## config.mk

```make
export PLATFORM = ihp-sg13g2
export DESIGN_NAME = dac_data_convert_flat
export DESIGN_NICKNAME = d
export VERILOG_FILES = /design/src/rtl/dac_data_convert_if.sv /design/src/rtl/dac_data_convert.sv /design/src/flat_wrapper.sv
export SDC_FILE = /design/constraint.sdc
export NUM_CORES = 1
export LEC_CHECK = 0
export ABC_AREA = 1
export ABC_CLOCK_PERIOD_IN_PS = 3100
export BUFFER_PORTS_ARGS = -buffer_cell sg13g2_buf_4
export CAP_MARGIN = 20
export CORE_MARGIN = 22
export CORE_UTILIZATION = 45
export DETAILED_ROUTE_END_ITERATION = 10
export PLACE_DENSITY_LB_ADDON = 0.12
export SYNTH_ARGS = -nofsm -noshare
export SYNTH_HDL_FRONTEND = slang
export SYNTH_SLANG_ARGS = --single-unit
```

## constraint.sdc

```tcl
create_clock -name clock -period 3.1 [get_ports clock]
set_input_delay 0.155 -clock clock [delete_from_list [all_inputs] [get_ports clock]]
set_output_delay 0.155 -clock clock [all_outputs]
set_load 0.02 [all_outputs]
```

## src/rtl/dac_data_convert_if.sv

```systemverilog
// Sample stream, DAC code stream and clip statistics for dac_data_convert.
// The converter sits on the slave modport and its producer/consumer on master.
interface dac_data_convert_if;
    logic [15:0] inputData;
    logic        inputValid;
    logic        inputReady;
    logic [9:0]  outputData;
    logic        outputValid;
    logic        outputReady;
    logic        clearStats;
    logic [15:0] clipCount;

    modport master (
        output inputData,
        output inputValid,
        output outputReady,
        output clearStats,
        input  inputReady,
        input  outputData,
        input  outputValid,
        input  clipCount
    );

    modport slave (
        input  inputData,
        input  inputValid,
        input  outputReady,
        input  clearStats,
        output inputReady,
        output outputData,
        output outputValid,
        output clipCount
    );
endinterface

```

## src/rtl/dac_data_convert.sv

```systemverilog
// Signed 16-bit sample to unsigned 10-bit DAC code converter.
// It has one conversion stage register, an output FIFO and a saturating clip counter.
module dac_data_convert #(
    parameter int unsigned FIFO_DEPTH = 4,
    parameter int unsigned ROUNDING   = 1
) (
    input logic               clock,
    input logic               reset,
    dac_data_convert_if.slave bus
);
    localparam int unsigned PtrWidth = (FIFO_DEPTH > 1) ? $clog2(FIFO_DEPTH) : 1;
    localparam int unsigned CntWidth = PtrWidth + 1;
    localparam logic signed [16:0] RoundBias = (ROUNDING != 0) ? 17'sd32 : 17'sd0;
    localparam logic [CntWidth:0] DepthLimit = (CntWidth + 1)'(FIFO_DEPTH);

    // Conversion datapath
    logic signed [16:0] extSample;
    logic signed [16:0] biasedSample;
    logic signed [16:0] shiftedSample;
    logic signed [16:0] offsetSample;
    logic [9:0]         convCode;
    logic               convClip;

    // Control and state
    logic                runState;
    logic                stageValid;
    logic [9:0]          stageData;
    logic [PtrWidth-1:0] wrPtr;
    logic [PtrWidth-1:0] rdPtr;
    logic [CntWidth-1:0] fifoCount;
    logic [CntWidth-1:0] fifoCountNext;
    logic [9:0]          fifoMem [FIFO_DEPTH];
    logic [9:0]          lastData;
    logic [15:0]         clipCount;
    logic [CntWidth:0]   occupancy;
    logic                readyInt;
    logic                outValidInt;
    logic                accept;
    logic                push;
    logic                pop;

    always_comb begin
        extSample     = {bus.inputData[15], bus.inputData};
        biasedSample  = extSample + RoundBias;
        shiftedSample = biasedSample >>> 6;
        offsetSample  = shiftedSample + 17'sd512;
        convCode      = offsetSample[9:0];
        convClip      = 1'b0;
        if (offsetSample > 17'sd1023) begin
            convCode = 10'd1023;
            convClip = 1'b1;
        end else if (offsetSample < 17'sd0) begin
            convCode = 10'd0;
            convClip = 1'b1;
        end
    end

    // Samples in the stage register are counted as occupied so that the FIFO
    // always has room for them; readiness therefore never depends on outputReady.
    always_comb begin
        occupancy   = {1'b0, fifoCount} + {{CntWidth{1'b0}}, stageValid};
        readyInt    = runState && (occupancy < DepthLimit);
        accept      = bus.inputValid && readyInt;
        push        = stageValid;
        outValidInt = (fifoCount != '0);
        pop         = outValidInt && bus.outputReady;
    end

    always_comb begin
        fifoCountNext = fifoCount;
        unique case ({push, pop})
            2'b10:   fifoCountNext = fifoCount + 1'b1;
            2'b01:   fifoCountNext = fifoCount - 1'b1;
            default: fifoCountNext = fifoCount;
        endcase
    end

    // runState keeps inputReady low during reset and raises it on the first edge after.
    always_ff @(posedge clock or posedge reset) begin
        if (reset) begin
            runState   <= 1'b0;
            stageValid <= 1'b0;
            stageData  <= '0;
        end else begin
            runState   <= 1'b1;
            stageValid <= accept;
            if (accept) begin
                stageData <= convCode;
            end
        end
    end

    always_ff @(posedge clock or posedge reset) begin
        if (reset) begin
            wrPtr     <= '0;
            rdPtr     <= '0;
            fifoCount <= '0;
            lastData  <= '0;
        end else begin
            fifoCount <= fifoCountNext;
            if (push) begin
                wrPtr <= wrPtr + 1'b1;
            end
            if (pop) begin
                rdPtr    <= rdPtr + 1'b1;
                lastData <= fifoMem[rdPtr];
            end
        end
    end

    always_ff @(posedge clock) begin
        if (push) begin
            fifoMem[wrPtr] <= stageData;
        end
    end

    always_ff @(posedge clock or posedge reset) begin
        if (reset) begin
            clipCount <= '0;
        end else if (bus.clearStats) begin
            clipCount <= '0;
        end else if (accept && convClip && (clipCount != 16'hFFFF)) begin
            clipCount <= clipCount + 16'd1;
        end
    end

    // When empty, the most recently popped code stays on outputData.
    assign bus.inputReady  = readyInt;
    assign bus.outputValid = outValidInt;
    assign bus.outputData  = outValidInt ? fifoMem[rdPtr] : lastData;
    assign bus.clipCount   = clipCount;
endmodule
```

## src/flat_wrapper.sv

```systemverilog
// flat-port wrapper written by rule: the top's interface ports become plain ports
module dac_data_convert_flat 
#(
    parameter int unsigned FIFO_DEPTH = 4,
    parameter int unsigned ROUNDING   = 1
)
  (clock, reset, bus_inputData, bus_inputValid, bus_outputReady, bus_clearStats, bus_inputReady, bus_outputData, bus_outputValid, bus_clipCount);
  dac_data_convert_if bus_i ();
  input logic clock;
  input logic reset;
  input wire logic [$bits(bus_i.inputData)-1:0] bus_inputData;
  input wire logic [$bits(bus_i.inputValid)-1:0] bus_inputValid;
  input wire logic [$bits(bus_i.outputReady)-1:0] bus_outputReady;
  input wire logic [$bits(bus_i.clearStats)-1:0] bus_clearStats;
  output wire logic [$bits(bus_i.inputReady)-1:0] bus_inputReady;
  output wire logic [$bits(bus_i.outputData)-1:0] bus_outputData;
  output wire logic [$bits(bus_i.outputValid)-1:0] bus_outputValid;
  output wire logic [$bits(bus_i.clipCount)-1:0] bus_clipCount;
  assign bus_i.inputData = bus_inputData;
  assign bus_i.inputValid = bus_inputValid;
  assign bus_i.outputReady = bus_outputReady;
  assign bus_i.clearStats = bus_clearStats;
  assign bus_inputReady = bus_i.inputReady;
  assign bus_outputData = bus_i.outputData;
  assign bus_outputValid = bus_i.outputValid;
  assign bus_clipCount = bus_i.clipCount;
  dac_data_convert #(.FIFO_DEPTH(FIFO_DEPTH), .ROUNDING(ROUNDING)) u_core (.clock(clock), .reset(reset), .bus(bus_i));
endmodule
```

# After elaboration in Yosys (flattened, before gate mapping)
# Memory sizes are Yosys's and may differ from the RTL's.
# Index checks and enable logic that the tools add are counted.
# word_totals
ram_bits	40
memories	1
ff_bits	45
wordCells	41
# op_classes
n_mux	10
reduce_logical	8
eq_ne	3
magnitude_cmp	3
addsub	8
# memory_table
memory	depth	width	rd	rd_ports_with_merged_regs	wr	line	rtl
u_core.fifoMem	4	10	1	0	1	dac_data_convert.sv:32	logic [9:0] fifoMem [FIFO_DEPTH];
# op_table
operator	count
$mux W16	2
$mux W10	3
$add A16 B7 Y17 const B	1
$gt A17 B11 Y1 const B	1
$lt A17 B1 Y1 const B	1
$add A16 B1 Y16 const B	1
$ne A16 B16 Y1 const B	1
$add A11 B11 Y12 const B	1
$pmux W3 S2	1
$logic_and A1 B1 Y1	5
$add A2 B1 Y2 const B	2
$add A3 B1 Y4	1
$lt A4 B3 Y1 const B	1
$mux W1	4
$reduce_bool A2 Y1	2
$add A3 B1 Y3 const B	1
$reduce_bool A3 Y1	1
$sub A3 B1 Y3 const B	1
$eq A2 B1 Y1 const B	1
$eq A2 B2 Y1 const B	1

# Longest topological paths before layout
# Gate-level depths: netlist of the first run.
# depth
word_depth	9
depth_mapped	13
ltp_nobuf	12

# Least setup slack after synthesis of the first run
# No wires, ideal clock.
# synth_path
kind	register to register
startpoint	reg u_core.clipCount[0] (netlist: u_core.bus.clipCount[0])
endpoint	reg u_core.clipCount[2] (netlist: u_core.bus.clipCount[2])
arrival_time_ps	1547
path_stages_with_launch	13
slack_ps	1433
path_buffers	1
path_cell_list	dfrbpq_1 -> nand2_2 -> nor3_2 -> nand4_1 -> nor3_2 -> nand4_1 -> nor3_2 -> nand3_1 -> nand2_2 -> nand2_2 -> buf_4 -> nand2_1 -> nand2_1
# synth_via
elab_chain_cells	3
word_cells_on_any_way	6
classes_between	add/sub (1); eq/ne (1); mux (2); reduce/logical (2)
# synth_rtl
element	line	rtl
start, declared	dac_data_convert.sv:34	logic [15:0] clipCount;
start signal, assigned	dac_data_convert.sv:123	clipCount <= clipCount + 16'd1;
$add A16 B1 Y16 / $ne A16 B16 Y1 (equally long branches)	dac_data_convert.sv:123, dac_data_convert.sv:122	
$mux W16 / $logic_and A1 B1 Y1 (equally long branches)	dac_data_convert.sv:122	end else if (accept && convClip && (clipCount != 16'hFFFF)) begin
$mux W16 / $reduce_bool A2 Y1 (equally long branches)	-	
# Several ways; a longest one is shown, not always the timed one. The select of a mux whose other input is x is not followed.
# A chain may end at the register's enable or synchronous reset.

# Worst setup path in the final report of the first run
# layout_path
startpoint	reg u_core.clipCount[0] (netlist: u_core.bus.clipCount[0])
endpoint	reg u_core.clipCount[7] (netlist: u_core.bus.clipCount[7])
# Same word-level chain as after synthesis.

==> impl_metrics.toml, run 1 <==
[outcome]
status = "finished, violations left"
violations = "fanout limit"

[power_and_ir_drop]
ir_drop_mv = 6.026
totalPowerFinal_mw = 3.839
leakagePower_nw = 515.2
power_density_mw_per_mm2 = 424.5

[cells_and_area]
num_antenna_cells = 0
fin_nets = 646
area_growth_pct = 19.49
post-route-util_pct = 54.29
final_cells = 634
fillers = 975
postLayoutCellArea_mm2 = 0.009043
drive_above_1_share_pct = 10.73

[setup_path]
critPathLaunchType = "flip-flop"
cp_common_cell = "nor3_2"
cp_num_buf_inv = 2
cpMaxStageDelayCell = "dfrbpq_1"
slowest_delay_ps = 250
endpoint_kind = "flip-flop"
worstPathRequired_ps = 3310
r2r-start = "u_core.bus.clipCount[0]$_DFFE_PP0P_"
cp_cell_sequence = "nand2_2, nor3_2, nand4_1, nor3_2, nand4_1, nor3_2, nand3_1, nand2_2, buf_1, buf_1, nand3_1, nand2_1"
crit_start = "u_core.bus.clipCount[0]$_DFFE_PP0P_"
cp_top_family = "simple AND/OR/NAND/NOR gates"
crit_fanout = 8
worstSetupPathType = "reg -> reg"
critPathArrivalTime_ps = 2350

[sta]
drv_fanout = 1
fin_ws_ps = 961.5
max_freq_ghz = 0.4676
rsz0062_at_grt = "no"
worst_pin_slew_ps = 321.5
fin_crit_ps = 2139
finalHoldViolCount = 0
post-route-period-util_pct = 68.98
relSlewSlack_pct = 87.18
finalSetupTns_ps = 0
fin_skew_ps = 4.457
whs_ps = 35.04
slew_violations = 0
finalSetupViolCount = 0

[drt]
antenna_left = 0
drc = 0
drtIter0Drc = 145
avgViaCountPerCell = 5.394
dr.pass1.iters = 4
vias = 3420
wl_um = 12310
wl_per_cell_um = 19.41

[global_routing]
use_metal4_pct = 0
grt_pass1_wl_um = 20640
use_metal2_pct = 12.99
overflow = 0
grt_pass1_vias = 3581
grt_util_all_layers_pct = 5.812
grt-busiest-layer = "Metal2"
grt_max_degree = 17
grt_antenna_before_repair = 0
globalRoutemetal3Util_pct = 10.50

[place]
hpwl_um = 9604
place_area_mm2 = 0.008575
pre_cts_ws_ps = 993.4
place.gp.congestion = 0.5034
io_buffers = 43
place_inst = 605

[floorplanning]
n_tap_cell = 0
io_pins = 49
core_mm2 = 0.01666
die_h_um = 173.7
dieArea_mm2 = 0.03016
die_w_um = 173.7
initial_core_util_pct = 45.44
std_cell_rows = 34

[logic_synthesis]
synth_cell_types = 23
synth-seq-cells = 85
post_synth_inst_count = 508
ys_seq_area_share_pct = 55.02
synth_top_area_share_pct = 55.02
yosysWarningCount = 1
yosys.area.top_type = "dfrbpq_1"
synthTopCellsByArea = "dfrbpq_1, nand2_1, o21ai_1"
avgSynthCellArea_um2 = 14.90
syn-cell-area_mm2 = 0.007568

[worst_hold_path]
hp-start = "bus_inputData[14]"
min_path_type = "in -> reg"

[clock_network]
cts-root-buf = "buf_4"
clockBufferDepth = 2
htreeDepth = 4
clk_latency_ps = 330
clock-sinks = 85
post_cts_resized = 0
cts_buffers = 17
clk_pin_slew_ps = 30
cts_tree = "done"
post-cts-setup-buffer-count = 0
holdBufCountCts = 1

[job]
drv_cap = 0
synth_stat cells (all sizes together):
library cell and instances:
nand2 104, dfrbpq 85, o21ai 72, inv 61, a21oi 50, nor2 49, buf 24, nand3 22
nor3 18, a22oi 4, xnor2 4, xor2 4, nand4 3, nor2b 3, or2 2, nand2b 1
nor4 1, tiehi 1
layout make-up:
cell class	count	area, µm²	area share [%]
clock buffer	17	391.9	4.334
clock inverter	11	59.88	0.6621
inverter	61	332.0	3.672
multi-input combinational	337	2881	31.86
sequential	85	4164	46.05
tie	41	297.6	3.291
timing repair buffer	82	916.3	10.13
layer usage:
metal	vias to the layer above	wire (µm)
Metal2	1456	6011
Metal5	-	5
Metal3	49	6079
Metal1	1913	-
Metal4	2	212
cell families (layout without fill, tap and decap cells):
group / Yosys count / in the layout / share of synthesized area (%)
and+or+nand+nor: 203 / 203 / 21.34
buffers and inverters: 85 / 171 / 6.809
other: 1 / 41 / 0.09590
xor gates and xnor gates: 8 / 8 / 1.534
AOI/OAI and AO/OA: 126 / 126 / 15.20
DFF: 85 / 85 / 55.02
layout by cell type (no fill, tap or decap):
cell           synthesis  layout
xor2_1                 4       4
nor2_1                48      48
dlygate4sd3_1          0       1
o21ai_1               72      72
nor2b_1                3       3
nor3_2                 4       4
xnor2_1                4       4
nand3_1               22      22
tiehi                  1      41
nor3_1                14      14
buf_4                  1      44
nand4_1                3       3
inv_1                 61      72
buf_8                  0      16
a21oi_1               50      50
or2_1                  2       2
nor2_2                 1       1
nand2b_1               1       1
nand2_1              101     101
dfrbpq_1              85      85
nand2_2                3       3
nor4_1                 1       1
buf_1                 22      38
a22oi_1                4       4
state kept, by name (all words and copies together) (netlist names):
name,count
u_core.lastData,10
u_core.runState,1
u_core.push,1
u_core.fifoCount,3
u_core.fifoMem,40
u_core.wrPtr,2
u_core.stageData,10
u_core.rdPtr,2
u_core.bus.clipCount,16
power by group:
| part | total, mW | switching, mW | internal (mW) |
|---|---|---|---|
| clock | 0.675 | 0.275 | 0.399 |
| sequential | 2.18 | 0.138 | 2.04 |
| combinational | 0.985 | 0.592 | 0.392 |
final timing paths:
kind	cells after the start	slack, ps	end
max	12	960	u_core.bus.clipCount[7]$_DFFE_PP0P_
min	3	40	u_core.stageData[9]$_DFFE_PP0P_
max reg2reg	12	960	u_core.bus.clipCount[7]$_DFFE_PP0P_
min reg2reg	2	290	u_core.fifoMem[0][1]$_DFFE_PP_
max in group asynchronous	4	2390	u_core.lastData[2]$_DFFE_PP0P_
min in group asynchronous	2	170	u_core.fifoCount[0]$_DFFE_PP0P_
tightest hold or removal path, cell delays in order:
cell and delay, ps:
buf_4 60, nand2_1 50, a22oi_1 60
(Power assumes the default switching activity.)
==> run 2: changes to the inputs <==
--- a/config.mk
+++ b/config.mk
@@ -5,8 +5,8 @@
 export SDC_FILE = /design/constraint.sdc
 export NUM_CORES = 1
 export LEC_CHECK = 0
-export ABC_AREA = 1
-export ABC_CLOCK_PERIOD_IN_PS = 3100
+export ABC_AREA = 0
+export ABC_CLOCK_PERIOD_IN_PS = 1750
 export BUFFER_PORTS_ARGS = -buffer_cell sg13g2_buf_4
 export CAP_MARGIN = 20
 export CORE_MARGIN = 22
==> constraint.sdc (replaced) <==
create_clock -name clock -period 1.75 [get_ports clock]
set_input_delay 0.0875 -clock clock [delete_from_list [all_inputs] [get_ports clock]]
set_output_delay 0.0875 -clock clock [all_outputs]
set_load 0.02 [all_outputs]
==> impl_metrics.toml, run 2 <==
[cells_and_area]
layout_commonest_cell = "dfrbpq_1"
reg.largest.list = "u_core.fifoMem: 40 flops, u_core.bus.clipCount: 16 flops"
num_antenna_cells = 0
postLayoutCellArea_mm2 = 0.008938
largest_reg_flops = 40
multi_input_area_mm2 = 0.002985
fillers = 848
regMostFlops = "u_core.fifoMem"
drive_above_1_share_pct = 14.13
fin_nets = 472
regArea_mm2 = 0.004164
layout_common_cells = "dfrbpq_1, mux2_1, buf_4"
area_growth_pct = 21.69
final_cells = 460

[sta]
relSlewSlack_pct = 88.42
post-route-period-util_pct = 87.81
finalSetupViolCount = 0
rsz0062_at_grt = "no"
finalSetupTns_ps = 0
fin_crit_ps = 1537
slew_violations = 0
fin_skew_ps = 2.909
finalHoldViolCount = 0
max_freq_ghz = 0.6508
worst_pin_slew_ps = 290.4
drv_fanout = 1
fin_ws_ps = 213.3

[logic_synthesis]
synth-xor-area-share_pct = 2.569
yosys-top-cells-count = "dfrbpq_1, mux2_1, nor2_1, a21oi_1, buf_1"
synth_ff_type = "dfrbpq_1"
yosysMostFrequentCell = "dfrbpq_1"
synth-seq-cells = 85
syn-cell-area_mm2 = 0.007345
yosys.area.top_type = "dfrbpq_1"
yosysWarningCount = 1
avgSynthCellArea_um2 = 22.32
synth-simple-area-share_pct = 11.49
synth_compound_area_share_pct = 4.100
synth_comb_area_leader = "multiplexers"
synthMuxAreaShare_pct = 22.48
ys_seq_area_share_pct = 56.69
post_synth_inst_count = 329
synth_top_area_share_pct = 56.69
synthTopCellsByArea = "dfrbpq_1, mux2_1, mux4_1"
synth_cell_types = 29

[drt]
avgViaCountPerCell = 5.880
drtIter0Drc = 109
dr.pass1.iters = 4
antenna_left = 0
wl_um = 11400
drc = 0
vias = 2705
wl_per_cell_um = 24.78

[clock_network]
clock-sinks = 85
cts_buffers = 17
clk_pin_slew_ps = 40
post_cts_resized = 0
clockBufferDepth = 2
cts-root-buf = "buf_4"
clk_latency_ps = 340
cts_tree = "done"
htreeDepth = 4

[setup_path]
crit_fanout = 7
worstPathRequired_ps = 1660
endpoint_kind = "output pin"
critPathArrivalTime_ps = 1450
critPathLaunchType = "flip-flop"
worstSetupPathType = "reg -> out"

[place]
io_buffers = 43
place_area_mm2 = 0.008355
place_inst = 424
hpwl_um = 8780
pre_cts_ws_ps = 295.8
place.gp.congestion = 0.5220

[job]
drv_cap = 0

[floorplanning]
core_mm2 = 0.01587
std_cell_rows = 33
die_h_um = 171.8
n_tap_cell = 0
initial_core_util_pct = 46.29
die_w_um = 171.8
io_pins = 49
dieArea_mm2 = 0.02950

[global_routing]
grt_max_degree = 17
grt_pass1_wl_um = 19100
grt_pass1_vias = 3025
grt_util_all_layers_pct = 5.832
overflow = 0
grt_antenna_before_repair = 0

[outcome]
status = "finished, violations left"
violations = "fanout limit"

[power_and_ir_drop]
power_density_mw_per_mm2 = 787.7
ir_drop_mv = 14.73
leakagePower_nw = 488.6

[worst_hold_path]
min_path_type = "in -> reg"
==> run 2: changes by cell type after synthesis, moves of 32 or more <==
cell / delta
mux2_1: +70
o21ai_1: -58
inv_1: -48
nor2_1: -32
nand2_1: -89
a21oi_1: -35
==> run 2: cells by family (layout without fill, tap and decap cells) <==
group,count (synthesis),in the layout
xor gates and xnor gates,13,13
DFF,85,85
buffers and inverters,29,120
and+or+nand+nor,89,89
AOI/OAI and AO/OA,32,32
other,1,41
muxes,80,80
==> run 2: critical path, stage by stage (launching register included) <==
cell,delay [ps]
dfrbpq_1,360
buf_4,240
mux4_1,280
mux2_1,130
buf_4,90
==> run 2: cell type report <==
class,count,area share (%)
repair buffers,79,10.84
clock buffers,17,4.385
multi-input cells,214,33.39
inverters,13,0.7917
flip-flops and latches,85,46.59
clock inverters,11,0.6699
tie cells,41,3.329
==> run 2: path summary, 6_finish.rpt <==
kind	slack [ps]	cells after the start	endpoint	startpoint
max	210	4	bus_outputData[7]	u_core.rdPtr[0]$_DFFE_PP0P_
min	7	2	u_core.push$_DFF_PP0_	bus_inputValid
max reg2reg	260	6	u_core.bus.clipCount[12]$_DFFE_PP0P_	u_core.bus.clipCount[4]$_DFFE_PP0P_
min reg2reg	310	1	u_core.fifoCount[1]$_DFFE_PP0P_	u_core.fifoCount[1]$_DFFE_PP0P_
max in group asynchronous	1200	4	u_core.bus.clipCount[10]$_DFFE_PP0P_	reset
min in group asynchronous	90	2	u_core.lastData[5]$_DFFE_PP0P_	reset
==> run 2: per-stage QoR <==
stage	hold slack, ps	util [%]	power (mW)
3_3_place_gp	294.1	52.66	5.855
5_1_grt	5.104	56.33	7.398
4_1_cts	2.902	56.23	7.135
6_report	7.199	56.33	7.040
3_5_place_dp	302.4	52.66	5.899
2_1_floorplan	227.2	-	5.224
==> run 2: per-layer routing <==
| metal | routed length (µm) | part of all wire [%] | vias to the layer above | GRT usage [%] |
|---|---|---|---|---|
| Metal2 | 5939 | 52 | 1218 | 13.95 |
| Metal3 | 5413 | 47 | 13 | 9.845 |
| Metal5 | 0 | 0 | - | 0 |
| Metal4 | 47 | 0.41 | 0 | 0 |
| Metal1 | - | - | 1474 | - |
==> run 2: what timing repair did <==
action / in CTS / in global routing
hold buffers: 7 / 1
setup buffers: 0 / 0
hold endpoints to repair: 6 / 1
==> run 2: power by group <==
| group | switching [mW] | internal, mW |
|---|---|---|
| clock network | 0.499 | 0.708 |
| logic | 0.690 | 1.19 |
| registers | 0.335 | 3.62 |
| total | 1.52 | 5.52 |
==> run 3: changes to the inputs <==
--- a/config.mk
+++ b/config.mk
@@ -8,10 +8,11 @@
 export ABC_AREA = 0
 export ABC_CLOCK_PERIOD_IN_PS = 1750
 export BUFFER_PORTS_ARGS = -buffer_cell sg13g2_buf_4
-export CAP_MARGIN = 20
+export CAP_MARGIN = 15
 export CORE_MARGIN = 22
 export CORE_UTILIZATION = 45
 export DETAILED_ROUTE_END_ITERATION = 10
+export HOLD_SLACK_MARGIN = 0.1
 export PLACE_DENSITY_LB_ADDON = 0.12
 export SYNTH_ARGS = -nofsm -noshare
 export SYNTH_HDL_FRONTEND = slang
==> impl_metrics.toml, run 3 (synthesis results as in run 2) <==
[setup_path]
cpMaxStageDelayCell = "dlygate4sd3_1"
critPathLaunchType = "primary input"
slowest_delay_ps = 390
endpoint_kind = "flip-flop"
critPathArrivalTime_ps = 1810
worstPathRequired_ps = 1970
cp_cell_sequence = "dlygate4sd3_1, buf_4, nand4_1, nor2_1, nand4_1, o21ai_1, dlygate4sd3_1, mux2_1"
worstSetupPathType = "in -> reg"
crit_fanout = 6

[drt]
dr_wl_metal4_um = 52
vias = 2737
dr.pass1.iters = 4
wl_metal3_um = 5376
top_layer = "Metal4"
wl_metal2_um = 6107
drc = 0
wl_per_cell_um = 24.54
wl_um = 11540
drtIter0Drc = 107
avgViaCountPerCell = 5.823
antenna_left = 0

[sta]
fin_skew_ps = 2.899
rsz0062_at_grt = "no"
slew_violations = 0
post-route-period-util_pct = 91.07
relSlewSlack_pct = 89.03
worst_pin_slew_ps = 275.0
finalSetupTns_ps = 0
max_freq_ghz = 0.6274
fin_ws_ps = 156.2
fin_crit_ps = 1594
drv_fanout = 1
finalHoldViolCount = 0
finalSetupViolCount = 0

[floorplanning]
die_h_um = 171.8
initial_core_util_pct = 46.29
io_pins = 49
die_w_um = 171.8
std_cell_rows = 33
dieArea_mm2 = 0.02950
core_mm2 = 0.01587
n_tap_cell = 0

[clock_network]
clock-sinks = 85
clk_latency_ps = 340
clk_pin_slew_ps = 30
clockBufferDepth = 2
htreeDepth = 4
cts_buffers = 17
post_cts_resized = 0
cts_tree = "done"
cts-root-buf = "buf_4"

[global_routing]
grt_util_all_layers_pct = 5.942
grt_pass1_wl_um = 19490
grt_pass1_vias = 3070
grt_max_degree = 17
overflow = 0
grt_antenna_before_repair = 0

[power_and_ir_drop]
p_switching_mw = 1.526
leakagePower_nw = 481.5
pwr-share-clk_pct = 17.1
power_density_mw_per_mm2 = 775.3
switching_share_pct = 21.63
p_int_mw = 5.529
comb_power_share_pct = 26.8
power.share.sequential_pct = 56.0
ir_drop_mv = 14.74

[place]
hpwl_um = 8780
place_area_mm2 = 0.008355
place.gp.congestion = 0.5220
io_buffers = 43
pre_cts_ws_ps = 295.8

[cells_and_area]
regArea_mm2 = 0.004164
regMostFlops = "u_core.fifoMem"
num_antenna_cells = 0
layout_common_cells = "dfrbpq_1, mux2_1, buf_4"
postLayoutCellArea_mm2 = 0.009101
area_growth_pct = 23.91
fin_nets = 482
multi_input_area_mm2 = 0.002985
drive_above_1_share_pct = 13.83
reg.largest.list = "u_core.fifoMem: 40 flops, u_core.bus.clipCount: 16 flops"
largest_reg_flops = 40
layout_commonest_cell = "dfrbpq_1"
fillers = 838

[outcome]
status = "finished, violations left"
violations = "fanout limit"

[job]
drv_cap = 0

[worst_hold_path]
min_path_type = "in -> reg"
## run 3: worst max-delay path: cells and delay by family
family          cells  cell delay, ps
compound gates      1             110
buf+inv             3             840
simple gates        3             690
mux                 1              80
## run 3: area by class of cell
| class | instances | share of cell area [%] |
|---|---|---|
| flip-flops and latches | 85 | 45.75 |
| multi-input cells | 214 | 32.80 |
| repair buffers | 89 | 12.44 |
| clock buffers | 17 | 4.306 |
| tie cells | 41 | 3.270 |
| inverters | 13 | 0.7775 |
| clock inverters | 11 | 0.6579 |
## run 3: power groups by stage
stage	registers [mW]	clock network, mW	logic (mW)
6_report	3.95	1.21	1.89
5_1_grt	4.03	1.31	2.07
4_1_cts	3.98	1.24	1.94
3_5_place_dp	4.00	0	1.90
3_3_place_gp	3.98	0	1.88
2_1_floorplan	3.84	0	1.39
## run 3: through the flow
stage | total power, mW | util [%] | hold slack, ps | instances
6_report | 7.056 | 57.36 | 148.7 | 470
3_5_place_dp | 5.899 | 52.66 | 302.4 | 424
2_1_floorplan | 5.224 | - | 227.2 | 369
5_1_grt | 7.415 | 57.36 | 154.9 | 470
3_3_place_gp | 5.855 | 52.66 | 294.1 | 424
4_1_cts | 7.152 | 57.36 | 141.8 | 470
## run 3: timing repair
| item | in CTS | in global routing |
|---|---|---|
| setup buffers | 0 | 0 |
| hold endpoints to repair | 27 | 0 |
| hold buffers | 18 | 0 |
## run 3: metal layers
metal	up-vias	global-route usage (%)
Metal1	1493	-
Metal2	1228	14.46
Metal3	16	9.845
Metal4	0	0
Metal5	-	0
## run 3: worst paths after layout
check | from | end | slack, ps | cells past startpoint
setup / recovery | bus_inputData[8] | u_core.stageData[9]$_DFFE_PP0P_ | 160 | 8
hold / removal | bus_inputData[9] | u_core.stageData[3]$_DFFE_PP0P_ | 150 | 5
setup reg to reg | u_core.bus.clipCount[4]$_DFFE_PP0P_ | u_core.bus.clipCount[12]$_DFFE_PP0P_ | 280 | 6
hold reg to reg | u_core.fifoCount[1]$_DFFE_PP0P_ | u_core.fifoCount[1]$_DFFE_PP0P_ | 310 | 1
max in group asynchronous | reset | u_core.bus.clipCount[10]$_DFFE_PP0P_ | 800 | 5
min in group asynchronous | reset | u_core.wrPtr[0]$_DFFE_PP0P_ | 470 | 3
